===== config.mk =====
export PLATFORM = asap7
export DESIGN_NAME = popcount_expander
export DESIGN_NICKNAME = d
export VERILOG_FILES = /design/src/rtl/popcount_expander.sv
export SDC_FILE = /design/constraint.sdc
export NUM_CORES = 1
export LEC_CHECK = 0
export BUFFER_PORTS_ARGS = -buffer_cell BUFx2_ASAP7_75t_R
export CORE_MARGIN = 1
export CORE_UTILIZATION = 55
export CORNER = BC
export DETAILED_ROUTE_END_ITERATION = 12
export GPL_TIMING_DRIVEN = 0
export HOLD_SLACK_MARGIN = 2.0
export PLACE_DENSITY_LB_ADDON = 0.1
export SLEW_MARGIN = 40
export SYNTH_ARGS = -nofsm -noshare
export SYNTH_HDL_FRONTEND = slang
export SYNTH_SLANG_ARGS = --single-unit
export TNS_END_PERCENT = 100

===== constraint.sdc =====
# times in ps, capacitances in fF
create_clock -name clk -period 369 [get_ports clk]
set_input_delay 18.45 -clock clk [delete_from_list [all_inputs] [get_ports clk]]
set_output_delay 18.45 -clock clk [all_outputs]
set_load 5 [all_outputs]

===== src/rtl/popcount_expander.sv =====
// Builds a WIDTH-bit word with the lowest N bits set. The word is shifted out
// LSB-first, one bit per clock, and is also presented in parallel, using a
// level-held start / sticky done handshake.
module popcount_expander #(
  parameter int WIDTH = 8,
  parameter int CW    = 4
) (
  input  logic             clk,
  input  logic             reset,
  input  logic             start,
  input  logic [CW-1:0]    count_in,
  output logic [WIDTH-1:0] data_out,
  output logic             bit_out,
  output logic             bit_valid,
  output logic             done,
  output logic             err
);

  localparam logic [1:0] S_IDLE = 2'd0;
  localparam logic [1:0] S_FILL = 2'd1;
  localparam logic [1:0] S_DONE = 2'd2;

  localparam logic [CW-1:0] MAX_COUNT = CW'(WIDTH);
  localparam logic [CW-1:0] LAST_IDX  = CW'(WIDTH - 1);

  logic [1:0]    state;
  logic [CW-1:0] remaining;
  logic [CW-1:0] idx;
  logic          over;
  logic [CW-1:0] sat_count;
  logic          fill_bit;

  // Requests above WIDTH saturate to an all-ones word and raise err.
  assign over      = (count_in > MAX_COUNT);
  assign sat_count = over ? MAX_COUNT : count_in;
  // Ones are emitted while any remain, so the set bits land at the LSB end.
  assign fill_bit  = (remaining != '0);

  assign done = (state == S_DONE);

  always_ff @(posedge clk) begin
    if (reset) begin
      state     <= S_IDLE;
      data_out  <= '0;
      bit_out   <= 1'b0;
      bit_valid <= 1'b0;
      err       <= 1'b0;
      remaining <= '0;
      idx       <= '0;
    end else begin
      case (state)
        S_IDLE: begin
          data_out  <= '0;
          bit_out   <= 1'b0;
          bit_valid <= 1'b0;
          if (start) begin
            remaining <= sat_count;
            err       <= over;
            idx       <= '0;
            state     <= S_FILL;
          end else begin
            err <= 1'b0;
          end
        end

        S_FILL: begin
          if (!start) begin
            state     <= S_IDLE;
            data_out  <= '0;
            bit_out   <= 1'b0;
            bit_valid <= 1'b0;
            err       <= 1'b0;
            remaining <= '0;
            idx       <= '0;
          end else begin
            data_out  <= {fill_bit, data_out[WIDTH-1:1]};
            bit_out   <= fill_bit;
            bit_valid <= 1'b1;
            if (fill_bit)
              remaining <= remaining - 1'b1;
            // idx wraps to 0 on the final shift so it never exceeds WIDTH-1.
            if (idx == LAST_IDX) begin
              idx   <= '0;
              state <= S_DONE;
            end else begin
              idx <= idx + 1'b1;
            end
          end
        end

        S_DONE: begin
          bit_out   <= 1'b0;
          bit_valid <= 1'b0;
          if (!start) begin
            state    <= S_IDLE;
            data_out <= '0;
            err      <= 1'b0;
          end
        end

        default: begin
          state     <= S_IDLE;
          data_out  <= '0;
          bit_out   <= 1'b0;
          bit_valid <= 1'b0;
          err       <= 1'b0;
          remaining <= '0;
          idx       <= '0;
        end
      endcase
    end
  end

endmodule

==> out/results.txt, run 1 <==
The run finished with clean final reports. Leaving out fill and tap cells, the most frequent cells in the layout are 24 x BUFx2_ASAP7_75t_R, 23 x INVx1_ASAP7_75t_R, 21 x DFFHQNx1_ASAP7_75t_R, 10 x AND3x1_ASAP7_75t_R, 7 x OAI22x1_ASAP7_75t_R. The share of post-route cells with drive strength above 1 was 0.323; the worst setup margin was 208 ps.

The number of placed instances with taps included is 164, and the worst slack at placement is 205 ps. Summing over every cut layer, the via total after detailed routing is 1009. The synthesized netlist contains 27 unique library cells.

The logs give 6200 MHz for the highest achievable clock rate and 0.476 for the routability congestion estimate. After floorplanning, the core was divided into 18 placement rows. Measured along the y axis, the die boundary spans 7.09 um.

Adding up every negative setup slack in the final design gives 0 ps. The type of destination of the critical path was a flop. TritonCTS built the clock tree.

For the TritonCTS buffer count, the log shows 3. The run gives 10.4 nW as the leakage dissipation. In the routed layout, each cell is associated on average with a via count of 5.97. The aggregate global-route resource usage was 0.0585. For this design the total switching power over the nets is 39.8 uW. In this run the power density over the cells is 9740 nW/um^2. The worst reg-to-reg setup slack came out at 208 ps. The path class of the tightest hold or removal check is input pin to flop. The tools report the final global-route overflow total as 0. Final layout net count: 141. The worst setup path is launched from a flop.

Measured in cells, the most critical reg-to-reg path has a length of 4. Relative to the synthesized area, the layout overhead comes to 20.3%. H-tree level count: 1.

The tools report the M2 global-route usage as 0.127. The clock passes through at most 2 buffers. The sequential area share after synthesis was 0.430; the width of the die was 7.09 um.

The power share of the clock group came out at 0.334. The wire length reported by the detailed router is 224 um, and the maximum number of pins on one net before global-route repair is 13. The tools report the max-slew violation total from the final report as 0. The tools report the total of max-cap violations as 0. The clock transition at the registers of the reported paths works out to 26 ps.

The critical path in this run is classified as flop to flop. For the arrival time reported for the critical path endpoint, the log shows 190 ps. The worst register-to-register path ends at remaining[1]$_SDFFE_PP0P_.

The layer flagged by global routing as most heavily used is M2. The number of hold-slack violations in the final timing report is 0, and the global routing M3 resource utilization is 0.121. Synthesis inferred 21 register bits. The startpoint identified for the worst register-to-register timing path is remaining[0]$_SDFFE_PP0P_. In this run the mean area of a mapped cell was 0.129 um^2. Along the worst path, the maximum fanout reaches 7. The DRC violation count after routing was 0; the internal power summed over all cells was 127 uW. After detailed routing, the average wire length per cell comes to 1.33 um. The die covers 50.2 um^2.

Via count of the first global-routing pass: 984. The number of optimization iterations in the first detailed-route pass is 3, and the number of inserted diodes is 0. For the final database, setup skew stands at 2.45 ps. Warning count from the yosys run: 1. The initial core utilization is 0.583, and the total clock sinks is 21.

The max-slew headroom at the worst pin came out at 0.864. The logs give 0 for the remaining number of nets flagged by the antenna check after routing and 23 for the number of design-rule violations left by the first detailed-router iteration. The final HPWL from detailed placement came out at 176 um. The post-route core utilization came out at 0.701.

The finished layout holds 169 standard cells, fillers aside. First-pass GRT wire length: 391 um. The later pin in the worst-skew pair is clocked with a latency of 34 ps. The floorplan step defined a core boundary enclosing 24.4 um^2. Setup repair after global routing left no endpoint under its margin. The maximum VDD drop was 3650 uV; the power share of the sequential group was 0.536.

At the pin with the least slew margin, the transition time is 43.4 ps. The final setup violation count is 0. The M4 usage is 0.0200, and the part of the cycle the worst path needs is 0.437. The switching share of power was 0.239; the number of buffers inserted by port buffering was 18. The logs give 110 for the cell count after synthesis and 0.130 for the combinational power share. For this design the top-level I/O count stands at 19. The worst hold margin was 5.83 ps. Most common library cell in the layout ignoring fill and taps: BUFx2_ASAP7_75t_R. The tools report the number of setup buffers added after CTS as 0. The post-route minimum period was 161 ps. For the number of nets in the synthesized netlist, the log shows 117. Critical path endpoint: remaining[1]$_SDFFE_PP0P_. The source of the critical timing path is remaining[0]$_SDFFE_PP0P_. The required arrival time at the worst endpoint is 398 ps, and the netlist area before placement is 14.2 um^2. The tree is rooted in a BUFx2_ASAP7_75t_R.
## logic make-up after synthesis
family | share of synthesized area
and+or+nand+nor | 0.214
DFF | 0.430
AOI/OAI and AO/OA | 0.230
xor gates and xnor gates | 0.0113
buffers and inverters | 0.115
## worst min path at each step
| stage | end | cells after the start | slack (ps) | startpoint |
|---|---|---|---|---|
| floorplan | remaining[0]$_SDFFE_PP0P_ | 1 | 14 | reset |
| global placement | remaining[0]$_SDFFE_PP0P_ | 2 | 33 | reset |
| detailed placement | remaining[0]$_SDFFE_PP0P_ | 2 | 34 | reset |
| CTS | remaining[0]$_SDFFE_PP0P_ | 3 | 5 | reset |
| global route | remaining[0]$_SDFFE_PP0P_ | 3 | 6 | reset |
| finish | remaining[0]$_SDFFE_PP0P_ | 3 | 6 | reset |
## cells in the mapped netlist, drive strengths merged
cell	count	area, um^2
AND2	5	0.554
AND3	10	0.875
AND4	2	0.219
AO21	4	0.350
AO32	6	0.700
AO33	1	0.146
AOI21	1	0.117
AOI211	1	0.175
BUF	5	0.525
DFFHQN	21	6.12
INV	24	1.11
NAND2	4	0.350
NOR2	2	0.175
NOR3	1	0.160
OA21	4	0.408
OA211	1	0.117
OAI21	2	0.233
OAI22	7	1.02
OR2	1	0.0875
OR3	6	0.525
OR4	1	0.102
XOR2	1	0.160
## state kept, by name (all words and copies together), names as in the netlist
signal     cells
state          2
bit_out        1
idx            4
data_out       8
bit_valid      1
err            1
remaining      4
## power groups by stage
| stage | Sequential [mW] | Clock, mW | Combinational [mW] |
|---|---|---|---|
| global placement | 0.0928 | 0 | 0.0211 |
| detailed placement | 0.0929 | 0 | 0.0214 |
| global route | 0.0896 | 0.0591 | 0.0226 |
| CTS | 0.0894 | 0.0567 | 0.0216 |
| floorplan | 0.0927 | 0 | 0.0171 |
| finish | 0.0894 | 0.0557 | 0.0216 |
## final cells by class
cell class / instances / area (um^2)
clock buffer: 4 / 0.452
buffer: 5 / 0.525
sequential: 21 / 6.12
inverter: 24 / 1.11
timing repair buffer: 19 / 1.39
multi-input combinational: 60 / 6.47
fill: 143 / 7.29
tap: 36 / 1.05
## what timing repair did
item / in CTS / in global routing
resized for setup: 0 / 0
hold endpoints to repair: 1 / 0
hold buffers: 1 / 0
## routing by layer
layer	routed length [um]	share of wire	vias up
M1	-	-	420
M2	94	0.42	533
M3	109	0.49	46
M4	14	0.063	10
M5	6	0.027	0
M6	0	0	0
M7	0	0	-
## metrics by stage
step | cell area (um^2) | power, mW
global route | 17.1 | 0.171
floorplan | 14.2 | 0.110
finish | 17.1 | 0.167
CTS | 17.1 | 0.168
global placement | 16.6 | 0.114
detailed placement | 16.6 | 0.114
## worst max-delay path: stages, from the launching register on
cell                  delay [ps]
DFFHQNx1_ASAP7_75t_R          57
AND4x1_ASAP7_75t_R            41
AND3x1_ASAP7_75t_R            23
OR3x1_ASAP7_75t_R             13
AO33x2_ASAP7_75t_R            20
Power figures use the tool's default switching activity.
==> run 2, diff against run 1 <==
Clock period 369 ps to 155 ps, I/O delays scaled along.
==> out/results.txt, run 2 (same netlist as run 1, synthesis figures left out) <==
The run finished with clean final reports. Data on the critical path is required at its endpoint by 179 ps. The post-route minimum period was 150 ps; the final layout net count was 147. From bottom edge to top edge, the die measures 7.09 um.

The cell at the slowest stage of the critical path is DFFHQNx1_ASAP7_75t_R. The first global-routing pass estimated 401 um of wire. The transition time at the pin with the least slew margin works out to 35.4 ps.

Following the worst setup path forward leads to its endpoint at data_out[7]$_SDFFE_PP0P_. Entering global routing, the biggest net connects 13 pins. The critical path contains buffers and inverters numbering 2 combined. The worst reg-to-reg setup slack is 5 ps, and the count of cell instances traversed by the critical path is 5. The clock arrives with 2.56 ps of skew.

Wire length reported by the detailed router: 237 um. Arrival time reported for the critical path endpoint: 174 ps. For this block, the via count after detailed routing is 1039.

The worst register-to-register path has a depth of 5. The path class of the tightest hold or removal check is input pin to flop. The first detailed-routing pass took 4 iterations. Static timing analysis puts the maximum clock frequency at 6680 MHz. Walking the worst path, the cells encountered are BUFx6f -> NAND2x1 -> OR3x1 -> BUFx3 -> OAI22x1. Setup violations remaining at the end of the flow were counted as 0.

The worst-case IR drop observed on VDD is 8700 uV. Total power per unit cell area: 22900 nW/um^2. The initial core utilization was 0.583; the routability congestion estimate was 0.476. The worst setup path is captured at a flop.

Input and output buffers added on the ports amount to 18. Clock tree synthesis inserted a total of 3 buffers. After detailed routing, the number of vias per cell comes to 5.94.

The final global-route overflow total came out at 0. TritonCTS built the clock tree. The layout has 137 filler cells. The maximum buffer depth of the clock tree is 2. The max-slew headroom at the worst pin is 0.889. The logs give 1 for the H-tree level count and 0 for the number of hold-slack violations in the final timing report.

Setup repair after global routing left no endpoint under its margin. The critical-path maximum fanout was 10. More flip-flops sit in one register than any other, and that register is data_out.

In the final layout, the registers with the most flip-flops are data_out: 8 flops, idx: 4 flops, remaining: 4 flops. The tools report the max-slew violation total from the final report as 0. The source of the critical timing path was state[1]$_SDFFE_PP0P_. In the layout the commonest cells are 28 x BUFx2_ASAP7_75t_R, 23 x INVx1_ASAP7_75t_R, 20 x DFFHQNx1_ASAP7_75t_R, 10 x AND3x1_ASAP7_75t_R, 7 x OAI22x1_ASAP7_75t_R.

The register with the most flip-flops in the layout has 8 of them. The core region area is 24.4 um^2, and the total clock sinks is 21. The logs give 0.0600 for the aggregate global-route resource usage and 0 ps for the setup TNS. Detailed placement ended at an HPWL of 176 um. The clock transition at the registers of the reported paths was 27 ps; the number of inserted diodes was 0. The die covers 50.2 um^2. The worst register-to-register path begins at state[1]$_SDFFE_PP0P_. The floorplan has 18 rows.

For this design the static power due to leakage is 10.9 nW. The critical path is of the flop to flop type. For the I/O pin count, the log shows 19. Across the run, the number of max-cap violations was 0. The final routed wire length divided by cell count works out to 1.35 um. The share of post-route cells with drive strength above 1 is 0.367, and the later-pin clock latency in the skew report is 34 ps. Clock tree synthesis selected as its root buffer the cell BUFx2_ASAP7_75t_R. The endpoint identified for the worst register-to-register timing path is data_out[7]$_SDFFE_PP0P_.

The largest stage delay on the critical path came out at 42 ps. Number of design-rule violations left by the first detailed-router iteration: 31. The tools report the critical path startpoint category as a flop.

The detail route stage leaves a number of antenna-violating nets equal to 0. The via count of the first global-routing pass was 996. The completed layout was analyzed and its total power is 403 uW. Leaving out fill and tap cells, the most frequent cell in the layout is BUFx2_ASAP7_75t_R.

From left edge to right edge, the die measures 7.09 um. The family of cells with the greatest summed delay on the critical path is flip-flops. The part of the cycle the worst path needs came out at 0.966. Relative to the synthesized area, the layout overhead comes to 23.8%.

The run gives 0 as the DRC violation count after routing.
## run 2: changes by cell type in the layout (fill, tap and decap cells not counted), sizes merged
| cell | delta |
|---|---|
| BUF | +6 |
## run 2: metrics by stage
step	area (um^2)	setup slack, ps	cells	util	hold slack [ps]
global route	17.6	0.711	175	0.722	4.62
global placement	16.6	-7.48	164	0.680	22.4
CTS	17.4	2.02	173	0.714	3.87
detailed placement	16.6	-8.59	164	0.680	22.9
finish	17.6	5.26	175	0.722	3.89
floorplan	14.2	0.497	110	-	3.76
## run 2: layout make-up
class / instances / area [um^2] / share of cell area
clock buffers: 4 / 0.452 / 0.0257
inverters: 24 / 1.11 / 0.0629
repair buffers: 25 / 1.85 / 0.105
plain buffers: 5 / 0.525 / 0.0298
multi-input cells: 60 / 6.49 / 0.368
flip-flops and latches: 21 / 6.14 / 0.349
well taps: 36 / 1.05 / 0.0596
## run 2: worst register-to-register path: cells and delay by family, from the launching register on
| family | cells | stage delay (ps) |
|---|---|---|
| flip-flops | 1 | 42 |
| buffers and inverters | 2 | 40 |
| AND/OR/NAND/NOR | 2 | 39 |
| AO/OA/AOI/OAI | 1 | 19 |
## run 2: timing repair
| action | in CTS | in global routing |
|---|---|---|
| resized for setup | 2 | 0 |
| hold buffers | 5 | 0 |
| setup buffers | 0 | 2 |
| setup endpoints to repair | 1 | 1 |
| endpoints found under the hold margin | 6 | 0 |
## run 2: how the worst min path moves through the flow
stage / from / to / slack, ps / cells past startpoint
6_report: reset / idx[0]$_SDFFE_PP0P_ / 4 / 4
5_1_grt: reset / idx[0]$_SDFFE_PP0P_ / 5 / 4
4_1_cts: reset / idx[0]$_SDFFE_PP0P_ / 4 / 4
3_5_place_dp: reset / remaining[0]$_SDFFE_PP0P_ / 23 / 2
3_3_place_gp: reset / remaining[0]$_SDFFE_PP0P_ / 22 / 2
2_1_floorplan: reset / remaining[0]$_SDFFE_PP0P_ / 4 / 1
## run 2: layer usage
metal	wire length, um	part of all wire	up-vias	GRT usage
M1	-	-	432	-
M2	96	0.41	545	0.133
M3	115	0.49	52	0.122
M4	18	0.076	10	0.0200
M5	6	0.025	0	0.0154
M6	0	0	0	0
M7	0	0	-	0
## run 2: power by group
group          internal, mW  switching [mW]  total, mW
combinational        0.0280          0.0298     0.0578
clock                0.0701          0.0630      0.133
sequential            0.208         0.00362      0.212
==> run 3, diff against run 2 <==
Settings changed: CTS_BUF_LIST set to BUFx8_ASAP7_75t_R BUFx16f_ASAP7_75t_R.
==> out/results.txt, run 3 (same netlist as run 1, synthesis figures left out) <==
The flow ran to the end, and the final reports show no timing, DRC or antenna violations. The total of max-cap violations was 0; the wire length reported by the detailed router was 233 um. The run gives 0.0603 as the aggregate global-route resource usage.

The critical-path maximum fanout was 7. The worst register-to-register path has a depth of 4. The worst hold path begins at count_in[3]. The number of hold-slack violations in the final timing report was 0; the number of instances on the worst hold path was 3.

The H-tree level count was 1; the maximum number of pins on one net before global-route repair was 13. The first global-routing pass estimated 400 um of wire. The share of post-route cells with drive strength above 1 came out at 0.348.

The path with the worst hold slack has its endpoint at remaining[3]$_SDFFE_PP0P_. For this run, the detailed router's first-pass iteration total came to 2. The critical path startpoint category was a flop. The number of antenna diodes in the final layout is 0. The most flop-heavy register is data_out. The final routed wire length divided by cell count was 1.36 um. The transition time at the pin with the least slew margin is 36.2 ps, and the maximum VDD drop is 12700 uV. The tools report the max-slew headroom at the worst pin as 0.887. Clock latency on the worst-skew pair, taken at its later pin, is 34 ps. The remaining number of nets flagged by the antenna check after routing was 0; the post-synthesis to final-layout area growth was 22.4%. Part of the cycle the worst path needs: 0.980. Detailed placement ended at an HPWL of 176 um. The tools report the critical register-to-register path endpoint as remaining[1]$_SDFFE_PP0P_. At the end of routability-driven placement, the weighted congestion stood at 0.476. In this run the register-to-register setup slack is 3 ps.

Startpoint-to-endpoint class of the critical path: flop to flop. TritonCTS built the clock tree. For the I/O pin count, the log shows 19. The DRC violation count after routing was 0; the total power per unit cell area was 24400 nW/um^2. The floorplan has 18 rows. The initial core utilization is 0.583, and the width of the die is 7.09 um. The logs give 21 for the total clock sinks and 0 for the final global-route overflow total. The tools report the clock root buffer as BUFx8_ASAP7_75t_R. The final layout net count is 143, and the sum of M4 wire segment lengths after detailed routing is 17 um. The die covers 50.2 um^2. In the final layout, the registers with the most flip-flops are data_out: 8 flops, idx: 4 flops, remaining: 4 flops.

Buffers placed on the I/O ports in this run total 18. The register with the most flip-flops in the layout has 8 of them. Setup repair after global routing left no endpoint under its margin. The tightest hold path in the finished design has a slack of 2.61 ps. The tools report the post-route core utilization as 0.714. The logs give 112 um for the M3 wire length and 1034 for the number of vias after detailed routing. STA classifies the critical path endpoint as a flop. The highest achievable clock rate was 6590 MHz; the via count of the first global-routing pass was 987. Once layout is complete, the cells apart from fillers number 171. The core region area was 24.4 um^2. The worst path meets setup with 3.18 ps of slack. Before CTS, the worst setup slack after placement is -8.59 ps. The run gives 23 as the number of design-rule violations left by the first detailed-router iteration. The post-route minimum period was 152 ps; the final worst clock skew was 1.26 ps. The final setup violation count is 0. The detail-routed via count per cell is 6.05.

Data on the critical path is required at its endpoint by 183 ps. Clock-pin slew was measured on the worst setup and hold paths at 12 ps. The worst hold-check path type was input pin to flop. Counting along the longest clock path gives a buffer depth of 2. For the worst setup path, the data arrival time is 179 ps. In this run the critical register-to-register path is launched from remaining[0]$_SDFFE_PP0P_. The run gives 96 um as the total routed wire length on the M2 layer. The die is 7.09 um tall. The top cell types in the final layout, fill and taps aside, are 23 x INVx1_ASAP7_75t_R, 23 x BUFx2_ASAP7_75t_R, 20 x DFFHQNx1_ASAP7_75t_R, 10 x AND3x1_ASAP7_75t_R, 7 x OAI22x1_ASAP7_75t_R. The run gives 3 as the TritonCTS buffer count. Max-slew violation total from the final report: 0.

The number of placed instances with taps included came out at 164. The run gives 10.7 nW as the leakage dissipation.
## run 3: changes by cell type in the layout (fill, tap and decap cells not counted)
cell                before  now
BUFx2_ASAP7_75t_R       28   23
BUFx8_ASAP7_75t_R        0    3
BUFx3_ASAP7_75t_R        3    1
BUFx12_ASAP7_75t_R       1    0
INVx2_ASAP7_75t_R        0    1
## run 3: cell type report
type | instances | area (um^2)
plain buffers | 5 | 0.525
clock buffers | 3 | 0.525
repair buffers | 21 | 1.53
inverters | 24 | 1.11
multi-input cells | 60 | 6.49
clock inverters | 1 | 0.0583
well taps | 36 | 1.05
flip-flops and latches | 21 | 6.14
fillers | 134 | 6.98
## run 3: metal layers
layer  track usage  share of wire  vias to the layer above
M7               0              0                        -
M6               0              0                        0
M5          0.0205          0.026                        0
M4          0.0200          0.073                       10
M3           0.120           0.48                       57
M2           0.134           0.41                      543
M1               -              -                      424
## run 3: through the flow
stage	TNS, ps	area, um^2	power, mW
after floorplan	0	14.2	0.261
after global placement	-7.48	16.6	0.271
after detailed placement	-8.59	16.6	0.272
after CTS	0	17.4	0.426
after global routing	0	17.4	0.435
final	0	17.4	0.425
## run 3: worst max-delay path by stage
stage                                   start                   endpoint  depth (start not counted)
floorplan           remaining[0]$_SDFFE_PP0P_  remaining[1]$_SDFFE_PP0P_                          4
global placement    remaining[0]$_SDFFE_PP0P_  remaining[1]$_SDFFE_PP0P_                          4
detailed placement  remaining[0]$_SDFFE_PP0P_  remaining[1]$_SDFFE_PP0P_                          4
CTS                 remaining[0]$_SDFFE_PP0P_  remaining[1]$_SDFFE_PP0P_                          4
global route        remaining[0]$_SDFFE_PP0P_  remaining[1]$_SDFFE_PP0P_                          4
finish              remaining[0]$_SDFFE_PP0P_  remaining[1]$_SDFFE_PP0P_                          4
## run 3: repair_timing
| action | 4_1_cts | 5_1_grt |
|---|---|---|
| endpoints found under the setup margin | 1 | 0 |
| endpoints found under the hold margin | 4 | 0 |
| resized for setup | 2 | 0 |
| hold buffers | 3 | 0 |
| setup buffers | 0 | 0 |
## run 3: critical path, cell delays in order, from the launching register on
cell                  delay (ps)
DFFHQNx2_ASAP7_75t_R          52
AND4x2_ASAP7_75t_R            37
AND3x1_ASAP7_75t_R            22
OR3x1_ASAP7_75t_R             13
AO33x2_ASAP7_75t_R            21
## run 3: report_power, final
part | internal [mW] | total [mW] | switching [mW]
registers | 0.210 | 0.215 | 0.00475
logic | 0.0252 | 0.0532 | 0.0279
clock network | 0.0900 | 0.157 | 0.0666
